**src/rtl/cmt_sumcheck_sequencer.sv**
```systemverilog
`default_nettype none
// ============================================================================
// Module  : cmt_sumcheck_sequencer
// Brief   : Prover-side control FSM ordering CMT sumcheck rounds with the verifier link.
// Revision: 1.0
// ============================================================================
module cmt_sumcheck_sequencer #(
  parameter int NLAYERS = 3,
  parameter int NROUNDS = 8,
  parameter int LBITS   = 4,
  parameter int RBITS   = 4,
  parameter int CBITS   = 4
) (
  input  logic             clk,
  input  logic             rstb,
  input  logic             start,
  input  logic             abort,
  output logic             eng_go,
  output logic             eng_is_h,
  input  logic             eng_done,
  output logic             tx_valid,
  input  logic             tx_ready,
  output logic [CBITS-1:0] tx_cmd,
  output logic             rx_req,
  output logic [CBITS-1:0] rx_cmd,
  input  logic             rx_valid,
  output logic             rx_load,
  output logic [LBITS-1:0] layer,
  output logic [RBITS-1:0] round,
  output logic             busy,
  output logic             done,
  output logic             err
);

  // Command codes mirror the CMT_* encodings of verifier_interface_defs.v.
  localparam logic [CBITS-1:0] c_CMD_F012 = CBITS'(1);
  localparam logic [CBITS-1:0] c_CMD_H    = CBITS'(2);
  localparam logic [CBITS-1:0] c_CMD_Q0   = CBITS'(3);
  localparam logic [CBITS-1:0] c_CMD_R    = CBITS'(4);
  localparam logic [CBITS-1:0] c_CMD_QI   = CBITS'(5);

  localparam logic [LBITS-1:0] c_LAST_LAYER = LBITS'(NLAYERS - 1);
  localparam logic [RBITS-1:0] c_LAST_ROUND = RBITS'(NROUNDS - 1);

  typedef enum logic [2:0] {
    S_IDLE    = 3'd0,
    S_GET_Q0  = 3'd1,
    S_COMPUTE = 3'd2,
    S_SEND    = 3'd3,
    S_GET_R   = 3'd4,
    S_GET_QI  = 3'd5,
    S_FINISH  = 3'd6
  } state_t;

  state_t           r_state;
  logic [LBITS-1:0] r_layer;
  logic [RBITS-1:0] r_round;
  logic             r_eng_go;
  logic             r_eng_is_h;
  logic             r_tx_valid;
  logic [CBITS-1:0] r_tx_cmd;
  logic             r_rx_req;
  logic [CBITS-1:0] r_rx_cmd;
  logic             r_done;
  logic             r_err;

  logic w_proto_err;

  assign w_proto_err = (rx_valid && !r_rx_req) || (eng_done && (r_state != S_COMPUTE));

  always_ff @(posedge clk) begin
    if (!rstb) begin
      r_state    <= S_IDLE;
      r_layer    <= '0;
      r_round    <= '0;
      r_eng_go   <= 1'b0;
      r_eng_is_h <= 1'b0;
      r_tx_valid <= 1'b0;
      r_tx_cmd   <= '0;
      r_rx_req   <= 1'b0;
      r_rx_cmd   <= '0;
      r_done     <= 1'b0;
      r_err      <= 1'b0;
    end else begin
      r_eng_go <= 1'b0;
      r_done   <= 1'b0;
      if (abort || w_proto_err) begin
        // Abort wins over a protocol error in the same cycle and leaves err alone.
        r_state    <= S_IDLE;
        r_eng_is_h <= 1'b0;
        r_tx_valid <= 1'b0;
        r_tx_cmd   <= '0;
        r_rx_req   <= 1'b0;
        r_rx_cmd   <= '0;
        if (!abort) r_err <= 1'b1;
      end else begin
        case (r_state)
          S_IDLE: begin
            if (start) begin
              r_state  <= S_GET_Q0;
              r_layer  <= '0;
              r_round  <= '0;
              r_err    <= 1'b0;
              r_rx_req <= 1'b1;
              r_rx_cmd <= c_CMD_Q0;
            end
          end
          S_GET_Q0: begin
            if (rx_valid) begin
              r_state    <= S_COMPUTE;
              r_rx_req   <= 1'b0;
              r_rx_cmd   <= '0;
              r_eng_is_h <= 1'b0;
              r_eng_go   <= 1'b1;
            end
          end
          S_COMPUTE: begin
            if (eng_done) begin
              r_state    <= S_SEND;
              r_tx_valid <= 1'b1;
              r_tx_cmd   <= r_eng_is_h ? c_CMD_H : c_CMD_F012;
            end
          end
          S_SEND: begin
            if (tx_ready) begin
              r_tx_valid <= 1'b0;
              r_tx_cmd   <= '0;
              if (!r_eng_is_h) begin
                r_state  <= S_GET_R;
                r_rx_req <= 1'b1;
                r_rx_cmd <= c_CMD_R;
              end else if (r_layer == c_LAST_LAYER) begin
                r_state    <= S_FINISH;
                r_done     <= 1'b1;
                r_eng_is_h <= 1'b0;
              end else begin
                // Layer advances here so the Qi request already names the next layer.
                r_state  <= S_GET_QI;
                r_layer  <= r_layer + LBITS'(1);
                r_rx_req <= 1'b1;
                r_rx_cmd <= c_CMD_QI;
              end
            end
          end
          S_GET_R: begin
            if (rx_valid) begin
              r_state  <= S_COMPUTE;
              r_rx_req <= 1'b0;
              r_rx_cmd <= '0;
              r_eng_go <= 1'b1;
              if (r_round == c_LAST_ROUND) begin
                r_eng_is_h <= 1'b1;
              end else begin
                r_round    <= r_round + RBITS'(1);
                r_eng_is_h <= 1'b0;
              end
            end
          end
          S_GET_QI: begin
            if (rx_valid) begin
              r_state    <= S_COMPUTE;
              r_rx_req   <= 1'b0;
              r_rx_cmd   <= '0;
              r_round    <= '0;
              r_eng_is_h <= 1'b0;
              r_eng_go   <= 1'b1;
            end
          end
          S_FINISH: r_state <= S_IDLE;
          default:  r_state <= S_IDLE;
        endcase
      end
    end
  end

  assign eng_go   = r_eng_go;
  assign eng_is_h = r_eng_is_h;
  assign tx_valid = r_tx_valid;
  assign tx_cmd   = r_tx_cmd;
  assign rx_req   = r_rx_req;
  assign rx_cmd   = r_rx_cmd;
  assign rx_load  = r_rx_req && rx_valid;
  assign layer    = r_layer;
  assign round    = r_round;
  assign busy     = (r_state != S_IDLE);
  assign done     = r_done;
  assign err      = r_err;

endmodule
`default_nettype wire

```
**config.mk**
```make
export PLATFORM = asap7
export DESIGN_NAME = cmt_sumcheck_sequencer
export DESIGN_NICKNAME = d
export VERILOG_FILES = /design/src/rtl/cmt_sumcheck_sequencer.sv
export SDC_FILE = /design/constraint.sdc
export NUM_CORES = 1
export LEC_CHECK = 0
export ABC_AREA = 1
export ABC_CLOCK_PERIOD_IN_PS = 470
export CAP_MARGIN = 20
export CORE_AREA = 1 1 8.6 8.8
export CORNER = WC
export DETAILED_ROUTE_END_ITERATION = 16
export DIE_AREA = 0 0 9.6 9.8
export DONT_BUFFER_PORTS = 1
export GPL_ROUTABILITY_DRIVEN = 0
export GPL_TIMING_DRIVEN = 0
export PLACE_DENSITY = 0.62
export SYNTH_ARGS = -nofsm -noshare
export SYNTH_HDL_FRONTEND = slang
export SYNTH_SLANG_ARGS = --single-unit
```
**constraint.sdc**
```tcl
# times in ps, capacitances in fF
create_clock -name clk -period 470 [get_ports clk]
set_input_delay 117.5 -clock clk [delete_from_list [all_inputs] [get_ports clk]]
set_output_delay 117.5 -clock clk [all_outputs]
set_load 5 [all_outputs]
```
==> impl_table.tex, run 1 <==
\begin{tabular}{lr}
\hline
Metric & Value \\
\hline
\multicolumn{2}{l}{\textbf{Status}} \\
Outcome & finished, final reports clean \\
\multicolumn{2}{l}{\textbf{Global routing}} \\
Gr usage total & 5.886\% \\
GRT Residual Overflow & 0 \\
Maximum number of pins on one net before global-route repair & 13 \\
Via count of the first global-routing pass & 1482 \\
Wire length of the first global-routing pass & 698 µm \\
\multicolumn{2}{l}{\textbf{Clock network}} \\
Clock buffers created by TritonCTS & 3 \\
Total setup buffers inserted after CTS & 0 \\
Root buffer cell & BUFx2\_ASAP7\_75t\_R \\
\# H-tree levels & 1 \\
Clock buffer depth & 2 \\
Resized cells post-CTS & 0 \\
CTS tree & built \\
Cts-stage hold buffer count & 0 \\
Number of clock sinks & 22 \\
Clk slew on worst S/H paths & 64 ps \\
Clock network latency to the later pin of the worst-skew pair & 73 ps \\
\multicolumn{2}{l}{\textbf{Routing}} \\
DR WL M4 & 31 µm \\
Initial DRC Count & 11 \\
DRC violations left & 0 \\
Final antenna-violating net count & 0 \\
Wire length per cell & 1.633 µm \\
Vias per inst & 5.853 \\
DR WL M3 & 199 µm \\
Total number of vias & 1516 \\
First-pass DRT Iterations & 3 \\
Total wirelength of the detailed-routed design & 423 µm \\
WL M2 & 173 µm \\
\multicolumn{2}{l}{\textbf{Layout}} \\
Post-route standard cell area excluding fillers & 26.75 µm² \\
Total inserted antenna cells & 0 \\
Ratio of cells with drive above 1 in the final layout & 20.20\% \\
Synth-to-layout area growth & 8.321\% \\
Final Net Count & 211 \\
\multicolumn{2}{l}{\textbf{STA}} \\
Final critical-path required period & 400.7 ps \\
Timing-limited maximum frequency & 2496 MHz \\
Relative slew margins & 44.88\% \\
Final Hold Vio Count & 0 \\
Setup TNS & 0 ps \\
Part of the cycle the worst path needs & 85.26\% \\
Endpoints failing setup & 0 \\
Worst Slack Setup Final & 69.30 ps \\
Setup repair after global routing missed its margin & false \\
Worst-case clock skew & 6.973 ps \\
Worst Max-Slew Pin Slew & 176.4 ps \\
Count of final max-slew check failures & 0 \\
Worst hold slack after final layout & 31.83 ps \\
\multicolumn{2}{l}{\textbf{Power}} \\
Power per Cell Area & 2914 nW/µm² \\
Final Power & 0.00007795 W \\
Leakage Power & 307.5 nW \\
IR Drop Worst-Case VDD & 0.7843 mV \\
\multicolumn{2}{l}{\textbf{Die}} \\
Core region area & 57.15 µm² \\
Die extent in y & 9.800 µm \\
Width of the die & 9.600 µm \\
Overall die area & 94.08 µm² \\
I/O pin count & 31 \\
Initial core utilization & 43.21\% \\
Standard-cell rows & 28 \\
\multicolumn{2}{l}{\textbf{Synth}} \\
Ys flop type & DFFHQNx1\_ASAP7\_75t\_R \\
Synthesis-stage register bit count & 22 \\
Sequential area share after synthesis & 25.97\% \\
Synthesized cell area & 24.70 µm² \\
Number of distinct library cells after synthesis & 28 \\
Cell count after synthesis & 197 \\
Asr flop ratio synth & 0\% \\
Post-Synthesis Mean Instance Area & 0.1254 µm² \\
YS warnings & 1 \\
\multicolumn{2}{l}{\textbf{Worst setup path}} \\
Required time worst endpoint & 353 ps \\
Critical path peak fanout & 10 \\
Reg2reg setup slack & 75 ps \\
Startpoint of the most critical register-to-register path & r\_state[1] \\
Critical Path Sink Type & primary output \\
CP Class & reg2out \\
Kind of start point of the critical path & flip-flop \\
Worst Reg-to-Reg Cells & 6 \\
End of the worst register-to-register path & layer[3] \\
CP Data Arrival Time & 283 ps \\
\multicolumn{2}{l}{\textbf{Placement}} \\
Total cell area at the placement stage & 26.42 µm² \\
HPWL reported at the end of detailed placement & 350.8 µm \\
Worst-case setup slack after placement & 82.95 ps \\
PortBufs & 0 \\
\multicolumn{2}{l}{\textbf{Worst hold path}} \\
Worst Hold Launch & rstb \\
Type of the tightest min-delay check & in2reg \\
Depth of the worst hold-timing path & 1 \\
WHS Endpoint & err \\
\multicolumn{2}{l}{\textbf{Flow run}} \\
Number of max-capacitance violations reported & 0 \\
\hline
\end{tabular}
## synth_stat cells, types with 3 or more instances
cell type	number	share of area [%]
AND2x2_ASAP7_75t_R	9	3.2
AND3x1_ASAP7_75t_R	3	1.1
AO21x1_ASAP7_75t_R	3	1.1
AOI21x1_ASAP7_75t_R	20	9.4
BUFx2_ASAP7_75t_R	3	0.89
DFFHQNx1_ASAP7_75t_R	22	26
INVx1_ASAP7_75t_R	30	5.3
NAND2x1_ASAP7_75t_R	13	4.6
NAND2x2_ASAP7_75t_R	3	1.8
NAND3x1_ASAP7_75t_R	19	12
NOR2x1_ASAP7_75t_R	25	8.9
NOR2x2_ASAP7_75t_R	3	1.8
OA21x2_ASAP7_75t_R	6	2.5
OAI21x1_ASAP7_75t_R	19	9.0
## how the worst max path moves through the flow
stage,startpoint,slack (ps),cells past startpoint,to
after detailed placement,r_state[1],83,7,r_state[1]
after floorplan,r_state[1],106,7,r_state[1]
final,r_state[1],69,2,busy
after global placement,r_state[1],84,7,r_state[1]
after global routing,r_state[1],58,8,layer[3]
after CTS,r_state[1],69,2,busy
## worst max-delay path, stage by stage, from the launching register on
cell and delay, ps:
DFFHQNx1_ASAP7_75t_R 103, BUFx12f_ASAP7_75t_R 41, NAND3x2_ASAP7_75t_R 61
## power by group
part,switching (W),leakage (nW),internal [W]
registers,0.000000144,55.6,0.0000438
clock network,0.0000143,4.71,0.00000818
logic,0.00000809,247,0.00000316
total,0.0000225,308,0.0000551
## stage by stage
stage	std cells	utilization [%]
6_report	259	46.81
5_1_grt	259	46.81
4_1_cts	259	46.81
3_5_place_dp	255	46.22
3_3_place_gp	255	46.22
2_1_floorplan	199	-
## cells in the final DEF, fill, tap and decap left out, types with 3 or more instances in the layout
master | Yosys | layout
AND2x2_ASAP7_75t_R | 9 | 9
OA21x2_ASAP7_75t_R | 6 | 6
NOR2x1_ASAP7_75t_R | 25 | 25
NAND2x2_ASAP7_75t_R | 3 | 3
OAI21x1_ASAP7_75t_R | 19 | 19
INVx1_ASAP7_75t_R | 30 | 30
DFFHQNx1_ASAP7_75t_R | 22 | 22
NOR2x2_ASAP7_75t_R | 3 | 3
AO21x1_ASAP7_75t_R | 3 | 3
TIELOx1_ASAP7_75t_R | 1 | 3
BUFx2_ASAP7_75t_R | 3 | 6
AND3x1_ASAP7_75t_R | 3 | 3
NAND3x1_ASAP7_75t_R | 19 | 19
NAND2x1_ASAP7_75t_R | 13 | 13
AOI21x1_ASAP7_75t_R | 20 | 20
## state kept, by name, indices dropped and copies added (netlist names)
register,flops
rx_cmd,3
eng_is_h,1
tx_valid,1
err,1
r_state,3
layer,4
tx_cmd,2
round,4
done,1
rx_req,1
eng_go,1
## per-layer routing
layer  track usage (%)  up-vias  share of wire, %
M1                   -      634                 -
M2               13.04      807                41
M3               11.57       55                47
M4               2.282       20               7.3
M5               1.784        0               4.3
M6                   0        0                 0
M7                   0        -                 0
## layout make-up
| cell class | count | area (µm²) |
|---|---|---|
| multi-input combinational | 133 | 15.75 |
| tie | 3 | 0.1312 |
| buffer | 7 | 0.8602 |
| tap | 56 | 1.633 |
| inverter | 34 | 1.633 |
| fill | 333 | 30.40 |
| sequential | 22 | 6.415 |
| clock buffer | 4 | 0.3353 |
## cell families after synthesis
family | after synthesis | synth area share (%)
AOI/OAI and AO/OA | 50 | 23.14
xor gates and xnor gates | 1 | 0.6494
buffers and inverters | 41 | 10.09
DFF | 22 | 25.97
other | 1 | 0.1771
and+or+nand+nor | 82 | 39.96
No activity file was read; power rests on OpenSTA's default activity.
==> run 2, diff against run 1 <==
--- a/config.mk
+++ b/config.mk
@@ -6,7 +6,7 @@
 export NUM_CORES = 1
 export LEC_CHECK = 0
 export ABC_AREA = 1
-export ABC_CLOCK_PERIOD_IN_PS = 470
+export ABC_CLOCK_PERIOD_IN_PS = 372
 export CAP_MARGIN = 20
 export CORE_AREA = 1 1 8.6 8.8
 export CORNER = WC
@@ -16,6 +16,7 @@
 export GPL_ROUTABILITY_DRIVEN = 0
 export GPL_TIMING_DRIVEN = 0
 export PLACE_DENSITY = 0.62
+export SLEW_MARGIN = 0
 export SYNTH_ARGS = -nofsm -noshare
 export SYNTH_HDL_FRONTEND = slang
 export SYNTH_SLANG_ARGS = --single-unit
==> constraint.sdc (replaced) <==
# times in ps, capacitances in fF
create_clock -name clk -period 372 [get_ports clk]
set_input_delay 93 -clock clk [delete_from_list [all_inputs] [get_ports clk]]
set_output_delay 93 -clock clk [all_outputs]
set_load 5 [all_outputs]
==> run 2 against run 1 <==
- the flow now finishes with violations (negative setup slack)
- sequential share of layout area down 2.8 points
- setup slack worse by 83 ps
- sequential power up 26%
- die area unchanged
- largest power group unchanged
- largest cell class unchanged
- via count up 8.3%
==> impl_table.tex, run 2 (synthesis gave the netlist of run 1 again) <==
\begin{tabular}{lr}
\hline
Metric & Value \\
\hline
\multicolumn{2}{l}{\textbf{Worst setup path}} \\
Required time worst endpoint & 423 ps (+71 ps) \\
Crit path from & r\_state[1] \\
CP Class & reg2reg \\
Startpoint of the most critical register-to-register path & r\_state[1] \\
Critical path peak fanout & 6 (-4) \\
Reg2reg setup slack & -13 ps (-89 ps) \\
End point of the critical path & layer[3] \\
End of the worst register-to-register path & layer[3] \\
Kind of start point of the critical path & flip-flop \\
Worst Reg-to-Reg Cells & 7 (+1) \\
Critical Path Sink Type & flip-flop \\
CP Data Arrival Time & 437 ps (+154 ps) \\
\multicolumn{2}{l}{\textbf{Layout}} \\
Final Net Count & 235 (+11\%) \\
Area occupied by multi-input gates & 17.00 µm² (+8.0\%) \\
Commonest non-fill, non-tap cell in the layout & INVx1\_ASAP7\_75t\_R \\
Total inserted antenna cells & 0 (unchanged) \\
Ratio of cells with drive above 1 in the final layout & 35.24\% (+15 points) \\
Filler Cells Inserted & 308 (-7.5\%) \\
Commonest cells after routing, fill and taps aside & INVx1\_ASAP7\_75t\_R, NOR2x1\_ASAP7\_75t\_R, DFFHQNx1\_ASAP7\_75t\_R, BUFx2\_ASAP7\_75t\_R, AOI21x1\_ASAP7\_75t\_R \\
Final core utilization & 53.01\% (+6.2 points) \\
Synth-to-layout area growth & 22.67\% \\
Footprint of the flip-flops and latches & 6.415 µm² (unchanged) \\
\multicolumn{2}{l}{\textbf{Die}} \\
Die extent in y & 9.800 µm (unchanged) \\
I/O pin count & 31 (unchanged) \\
Standard-cell rows & 28 (unchanged) \\
Overall die area & 94.08 µm² (unchanged) \\
Initial core utilization & 43.21\% (unchanged) \\
Width of the die & 9.600 µm (unchanged) \\
Core region area & 57.15 µm² (unchanged) \\
\multicolumn{2}{l}{\textbf{Clock network}} \\
CTS tree & built \\
Clock buffer depth & 2 (unchanged) \\
Cts-stage hold buffer count & 0 (unchanged) \\
Clock buffers created by TritonCTS & 3 (unchanged) \\
\# H-tree levels & 1 (unchanged) \\
Clock network latency to the later pin of the worst-skew pair & 74 ps (about the same) \\
Root buffer cell & BUFx2\_ASAP7\_75t\_R \\
Number of clock sinks & 22 (unchanged) \\
Clk slew on worst S/H paths & 65 ps (about the same) \\
\multicolumn{2}{l}{\textbf{Routing}} \\
First-pass DRT Iterations & 3 (unchanged) \\
Total number of vias & 1642 (+8.3\%) \\
Final antenna-violating net count & 0 (unchanged) \\
Wire length per cell & 1.650 µm (+1.0\%) \\
Vias per inst & 5.802 (-0.87\%) \\
DRC violations left & 0 (unchanged) \\
Total wirelength of the detailed-routed design & 467 µm (+10\%) \\
Initial DRC Count & 11 (unchanged) \\
\multicolumn{2}{l}{\textbf{Power}} \\
Share of power burned in combinational logic & 17.6\% (+2.9 points) \\
NetSw & 0.00003017 W (+34\%) \\
Leakage Power & 383.6 nW (+25\%) \\
Power per Cell Area & 3368 nW/µm² (+16\%) \\
IR Drop Worst-Case VDD & 1.036 mV (+32\%) \\
Internal power component & 0.00007150 W (+30\%) \\
Net switching fraction of the power & 29.56\% (+0.64 points) \\
Power share of the clock group & 28.0\% (-0.9 points) \\
Proportion of power drawn by flip-flops and latches & 54.4\% (-2.0 points) \\
\multicolumn{2}{l}{\textbf{STA}} \\
Part of the cycle the worst path needs & 103.6\% \\
Count of final max-slew check failures & 0 (unchanged) \\
Worst Slack Setup Final & -13.42 ps (-82.71 ps) \\
Timing-limited maximum frequency & 2595 MHz \\
Worst-case clock skew & 7.699 ps (+0.7259 ps) \\
Final Hold Vio Count & 0 (unchanged) \\
Setup repair after global routing missed its margin & true \\
Relative slew margins & 44.32\% (-0.56 points) \\
Final critical-path required period & 385.4 ps \\
Setup TNS & -67.66 ps (-67.66 ps) \\
Endpoints failing setup & 8 (+8) \\
Worst Max-Slew Pin Slew & 178.2 ps (+1.779 ps) \\
\multicolumn{2}{l}{\textbf{Status}} \\
Violated checks & negative setup slack \\
Outcome & finished, violations left \\
\multicolumn{2}{l}{\textbf{Global routing}} \\
Maximum number of pins on one net before global-route repair & 13 (unchanged) \\
Wire length of the first global-routing pass & 738 µm (+5.7\%) \\
Gr usage total & 6.209\% (+0.32 points) \\
GRT Residual Overflow & 0 (unchanged) \\
Via count of the first global-routing pass & 1578 (+6.5\%) \\
\multicolumn{2}{l}{\textbf{Placement}} \\
Worst-case setup slack after placement & -15.05 ps (-98.00 ps) \\
PortBufs & 0 (unchanged) \\
HPWL reported at the end of detailed placement & 350.8 µm (unchanged) \\
\multicolumn{2}{l}{\textbf{Worst hold path}} \\
Type of the tightest min-delay check & in2reg \\
\multicolumn{2}{l}{\textbf{Flow run}} \\
Number of max-capacitance violations reported & 0 (unchanged) \\
\hline
\end{tabular}
==> run 2: changes by cell type in the layout (fill, tap and decap cells not counted), sizes merged <==
cell,before,now
BUF,11,35
==> run 2: through the flow <==
| stage | power [W] | area (µm²) | hold WS (ps) | std cells |
|---|---|---|---|---|
| after floorplan | 0.00007116 | 24.79 | 96.91 | 199 |
| after global placement | 0.00007241 | 26.42 | 98.26 | 255 |
| after detailed placement | 0.00007243 | 26.42 | 98.43 | 255 |
| after CTS | 0.0001005 | 28.59 | 5.523 | 274 |
| after global routing | 0.0001050 | 30.30 | 0.7603 | 283 |
| final | 0.0001021 | 30.30 | 6.447 | 283 |
==> run 2: worst max-delay path, cell delays in order, from the launching register on <==
cell and delay (ps):
DFFHQNx1_ASAP7_75t_R 93, BUFx12_ASAP7_75t_R 48, NAND3x2_ASAP7_75t_R 53, NOR2x2_ASAP7_75t_R 46
BUFx6f_ASAP7_75t_R 38, NOR3x2_ASAP7_75t_R 36, NAND3x1_ASAP7_75t_R 25, AOI21x1_ASAP7_75t_R 19
==> run 2: final cells by class <==
| class | instances | area share (%) |
|---|---|---|
| tie | 3 | 0.4331 |
| tap | 56 | 5.390 |
| clock buffer | 4 | 1.107 |
| inverter | 34 | 5.486 |
| buffer | 7 | 2.936 |
| timing repair buffer | 24 | 7.363 |
| multi-input combinational | 133 | 56.11 |
| sequential | 22 | 21.17 |
==> run 2: worst min path at each step <==
stage	from	endpoint	slack [ps]	cells past startpoint
2_1_floorplan	tx_ready	done	97	1
3_3_place_gp	rstb	err	98	1
3_5_place_dp	rstb	err	98	1
4_1_cts	rstb	err	6	1
5_1_grt	rstb	err	0.8	1
6_report	rstb	err	6	1
==> run 2: power groups by stage <==
| stage | Combinational (W) | Sequential [W] | Clock (W) |
|---|---|---|---|
| 2_1_floorplan | 0.0000133 | 0.0000579 | 0 |
| 3_3_place_gp | 0.0000145 | 0.0000579 | 0 |
| 3_5_place_dp | 0.0000145 | 0.0000579 | 0 |
| 4_1_cts | 0.0000160 | 0.0000555 | 0.0000290 |
| 5_1_grt | 0.0000188 | 0.0000556 | 0.0000306 |
| 6_report | 0.0000179 | 0.0000555 | 0.0000286 |
==> run 2: routing by layer <==
metal  up-vias  track usage [%]  wire (µm)
M7           -                0          0
M5           0            1.829         18
M4          20            2.461         35
M2         893            13.28        177
M6           0                0          0
M1         676                -          -
M3          53            12.59        236
==> run 2: timing repair <==
action | in CTS | in global routing
pin swaps | 7 | 14
setup endpoints to repair | 12 | 22
gates resized for setup | 7 | 15
setup buffers | 15 | 9
==> run 3, diff against run 2 <==
--- a/config.mk
+++ b/config.mk
@@ -20,3 +20,4 @@
 export SYNTH_ARGS = -nofsm -noshare
 export SYNTH_HDL_FRONTEND = slang
 export SYNTH_SLANG_ARGS = --single-unit
+export TNS_END_PERCENT = 5
==> run 3 against run 2 <==
- the flow still finishes with violations (negative setup slack)
- first-iteration DRC count grew 18%
- setup slack lost 2.7 ps
- die area is the same
- clock skew shrank 1.3 ps
- global-route usage shrank 0.085 points
- core utilization shrank 3.7 points
- register-to-register slack lost 3 ps
- clock-buffer cell count is the same
==> impl_table.tex, run 3 (synthesis gave the netlist of run 1 again) <==
\begin{tabular}{lr}
\hline
Metric & Value \\
\hline
\multicolumn{2}{l}{\textbf{Die}} \\
Standard-cell rows & 28 (unchanged) \\
Core region area & 57.15 µm² (unchanged) \\
Die extent in y & 9.800 µm (unchanged) \\
Width of the die & 9.600 µm (unchanged) \\
I/O pin count & 31 (unchanged) \\
Initial core utilization & 43.21\% (unchanged) \\
Overall die area & 94.08 µm² (unchanged) \\
\multicolumn{2}{l}{\textbf{Power}} \\
Power per Cell Area & 3539 nW/µm² (+5.1\%) \\
IR Drop Worst-Case VDD & 0.9905 mV (-4.4\%) \\
Leakage Power & 338.0 nW (-12\%) \\
\multicolumn{2}{l}{\textbf{Worst setup path}} \\
CP Class & reg2reg \\
Critical Path Sink Type & flip-flop \\
Kind of start point of the critical path & flip-flop \\
CP Data Arrival Time & 448 ps (+11 ps) \\
Critical path peak fanout & 8 (+2) \\
Required time worst endpoint & 432 ps (+9 ps) \\
\multicolumn{2}{l}{\textbf{STA}} \\
Relative slew margins & 44.50\% (+0.18 points) \\
Worst Max-Slew Pin Slew & 177.6 ps (-0.5829 ps) \\
Endpoints failing setup & 18 (+10) \\
Worst Slack Setup Final & -16.07 ps (-2.659 ps) \\
Timing-limited maximum frequency & 2577 MHz (-0.69\%) \\
Part of the cycle the worst path needs & 104.3\% (+0.71 points) \\
Final critical-path required period & 388.1 ps (+2.659 ps) \\
Final Hold Vio Count & 0 (unchanged) \\
Worst-case clock skew & 6.392 ps (-1.307 ps) \\
Count of final max-slew check failures & 0 (unchanged) \\
Setup repair after global routing missed its margin & true \\
Worst hold slack after final layout & 7.774 ps (+1.327 ps) \\
\multicolumn{2}{l}{\textbf{Routing}} \\
DRC violations left & 0 (unchanged) \\
First-pass DRT Iterations & 3 (unchanged) \\
Total number of vias & 1575 (-4.1\%) \\
Final antenna-violating net count & 0 (unchanged) \\
Wire length per cell & 1.643 µm (-0.43\%) \\
DR WL M4 & 36 µm (+2.9\%) \\
Initial DRC Count & 13 (+2) \\
DR WL M3 & 212 µm (-10\%) \\
WL M2 & 173 µm (-2.3\%) \\
Total wirelength of the detailed-routed design & 442 µm (-5.4\%) \\
Vias per inst & 5.855 (+0.91\%) \\
Top Metal Used & M5 \\
\multicolumn{2}{l}{\textbf{Clock network}} \\
Root buffer cell & BUFx2\_ASAP7\_75t\_R \\
Cts-stage hold buffer count & 0 (unchanged) \\
Number of clock sinks & 22 (unchanged) \\
Clock network latency to the later pin of the worst-skew pair & 73 ps (about the same) \\
Clk slew on worst S/H paths & 63 ps (-2 ps) \\
CTS tree & built \\
Clock buffers created by TritonCTS & 3 (unchanged) \\
\# H-tree levels & 1 (unchanged) \\
Clock buffer depth & 2 (unchanged) \\
\multicolumn{2}{l}{\textbf{Status}} \\
Outcome & finished, violations left \\
Violated checks & negative setup slack \\
\multicolumn{2}{l}{\textbf{Placement}} \\
HPWL reported at the end of detailed placement & 350.8 µm (unchanged) \\
Number of cells after detailed placement & 255 (unchanged) \\
PortBufs & 0 (unchanged) \\
\multicolumn{2}{l}{\textbf{Global routing}} \\
Gr usage total & 6.124\% (-0.085 points) \\
Maximum number of pins on one net before global-route repair & 13 (unchanged) \\
Via count of the first global-routing pass & 1552 (-1.6\%) \\
GRT Residual Overflow & 0 (unchanged) \\
Wire length of the first global-routing pass & 728 µm (-1.4\%) \\
\multicolumn{2}{l}{\textbf{Layout}} \\
Commonest cells after routing, fill and taps aside & INVx1\_ASAP7\_75t\_R, NOR2x1\_ASAP7\_75t\_R, DFFHQNx1\_ASAP7\_75t\_R, AOI21x1\_ASAP7\_75t\_R, OAI21x1\_ASAP7\_75t\_R \\
Ratio of cells with drive above 1 in the final layout & 26.76\% (-8.5 points) \\
Commonest non-fill, non-tap cell in the layout & INVx1\_ASAP7\_75t\_R \\
Final Net Count & 221 (-6.0\%) \\
Synth-to-layout area growth & 13.99\% \\
Final core utilization & 49.26\% (-3.7 points) \\
Total inserted antenna cells & 0 (unchanged) \\
Finished Layout Cells & 269 (-4.9\%) \\
\multicolumn{2}{l}{\textbf{Flow run}} \\
Number of max-capacitance violations reported & 0 (unchanged) \\
\multicolumn{2}{l}{\textbf{Worst hold path}} \\
Type of the tightest min-delay check & in2reg \\
\hline
\end{tabular}
## run 3: changes by cell type in the layout (fill, tap and decap cells not counted), sizes merged
| cell | delta |
|---|---|
| BUF | -14 |
## run 3: cell type report
type | instances | area [µm²]
Tie cell | 3 | 0.1312
Multi-Input combinational cell | 133 | 16.13
Tap cell | 56 | 1.633
Sequential cell | 22 | 6.415
Fill cell | 333 | 29.00
Clock buffer | 4 | 0.3353
Buffer | 7 | 0.8311
Inverter | 34 | 1.662
Timing Repair Buffer | 10 | 1.021
## run 3: stage by stage
| stage | TNS (ps) | cell area (µm²) | worst slack [ps] | power [W] |
|---|---|---|---|---|
| after floorplan | 0 | 24.79 | 7.994 | 0.00007116 |
| after global placement | -67.62 | 26.42 | -13.81 | 0.00007241 |
| after detailed placement | -64.93 | 26.42 | -15.05 | 0.00007243 |
| after CTS | -131.6 | 28.15 | -16.76 | 0.0001003 |
| after global routing | -428.6 | 28.15 | -30.67 | 0.0001027 |
| final | -136.6 | 28.15 | -16.07 | 0.00009963 |
## run 3: worst paths after layout
check                                 from    endpoint  slack [ps]  cells past startpoint
worst max-delay path            r_state[2]  r_state[1]         -16                      7
worst min-delay path                  rstb         err           8                      1
worst max register to register  r_state[2]  r_state[1]         -16                      7
worst min register to register    eng_is_h   tx_cmd[0]         114                      2
## run 3: critical path, stage by stage, from the launching register on
cell and delay [ps]:
DFFHQNx1_ASAP7_75t_R 93, BUFx6f_ASAP7_75t_R 41, NAND3x2_ASAP7_75t_R 61, NOR2x2_ASAP7_75t_R 52
NOR2x2_ASAP7_75t_R 36, NAND2x2_ASAP7_75t_R 32, AO21x1_ASAP7_75t_R 39, NOR2x1_ASAP7_75t_R 15
## run 3: power by group
group	internal, W	total [W]	switching (W)
combinational	0.00000470	0.0000158	0.0000108
sequential	0.0000553	0.0000555	0.000000168
clock	0.0000103	0.0000284	0.0000180
total	0.0000703	0.0000996	0.0000290
## run 3: what timing repair did
action,CTS,global route
resized for setup,7,0
setup buffers,10,0
endpoints found under the setup margin,12,21
pin swaps,5,1
## run 3: per-layer routing
metal  vias up  global-route usage, %
M1         652                      -
M2         838                  13.20
M3          64                  12.29
M4          21                  2.461
M5           0                  1.829
M6           0                      0
M7           -                      0
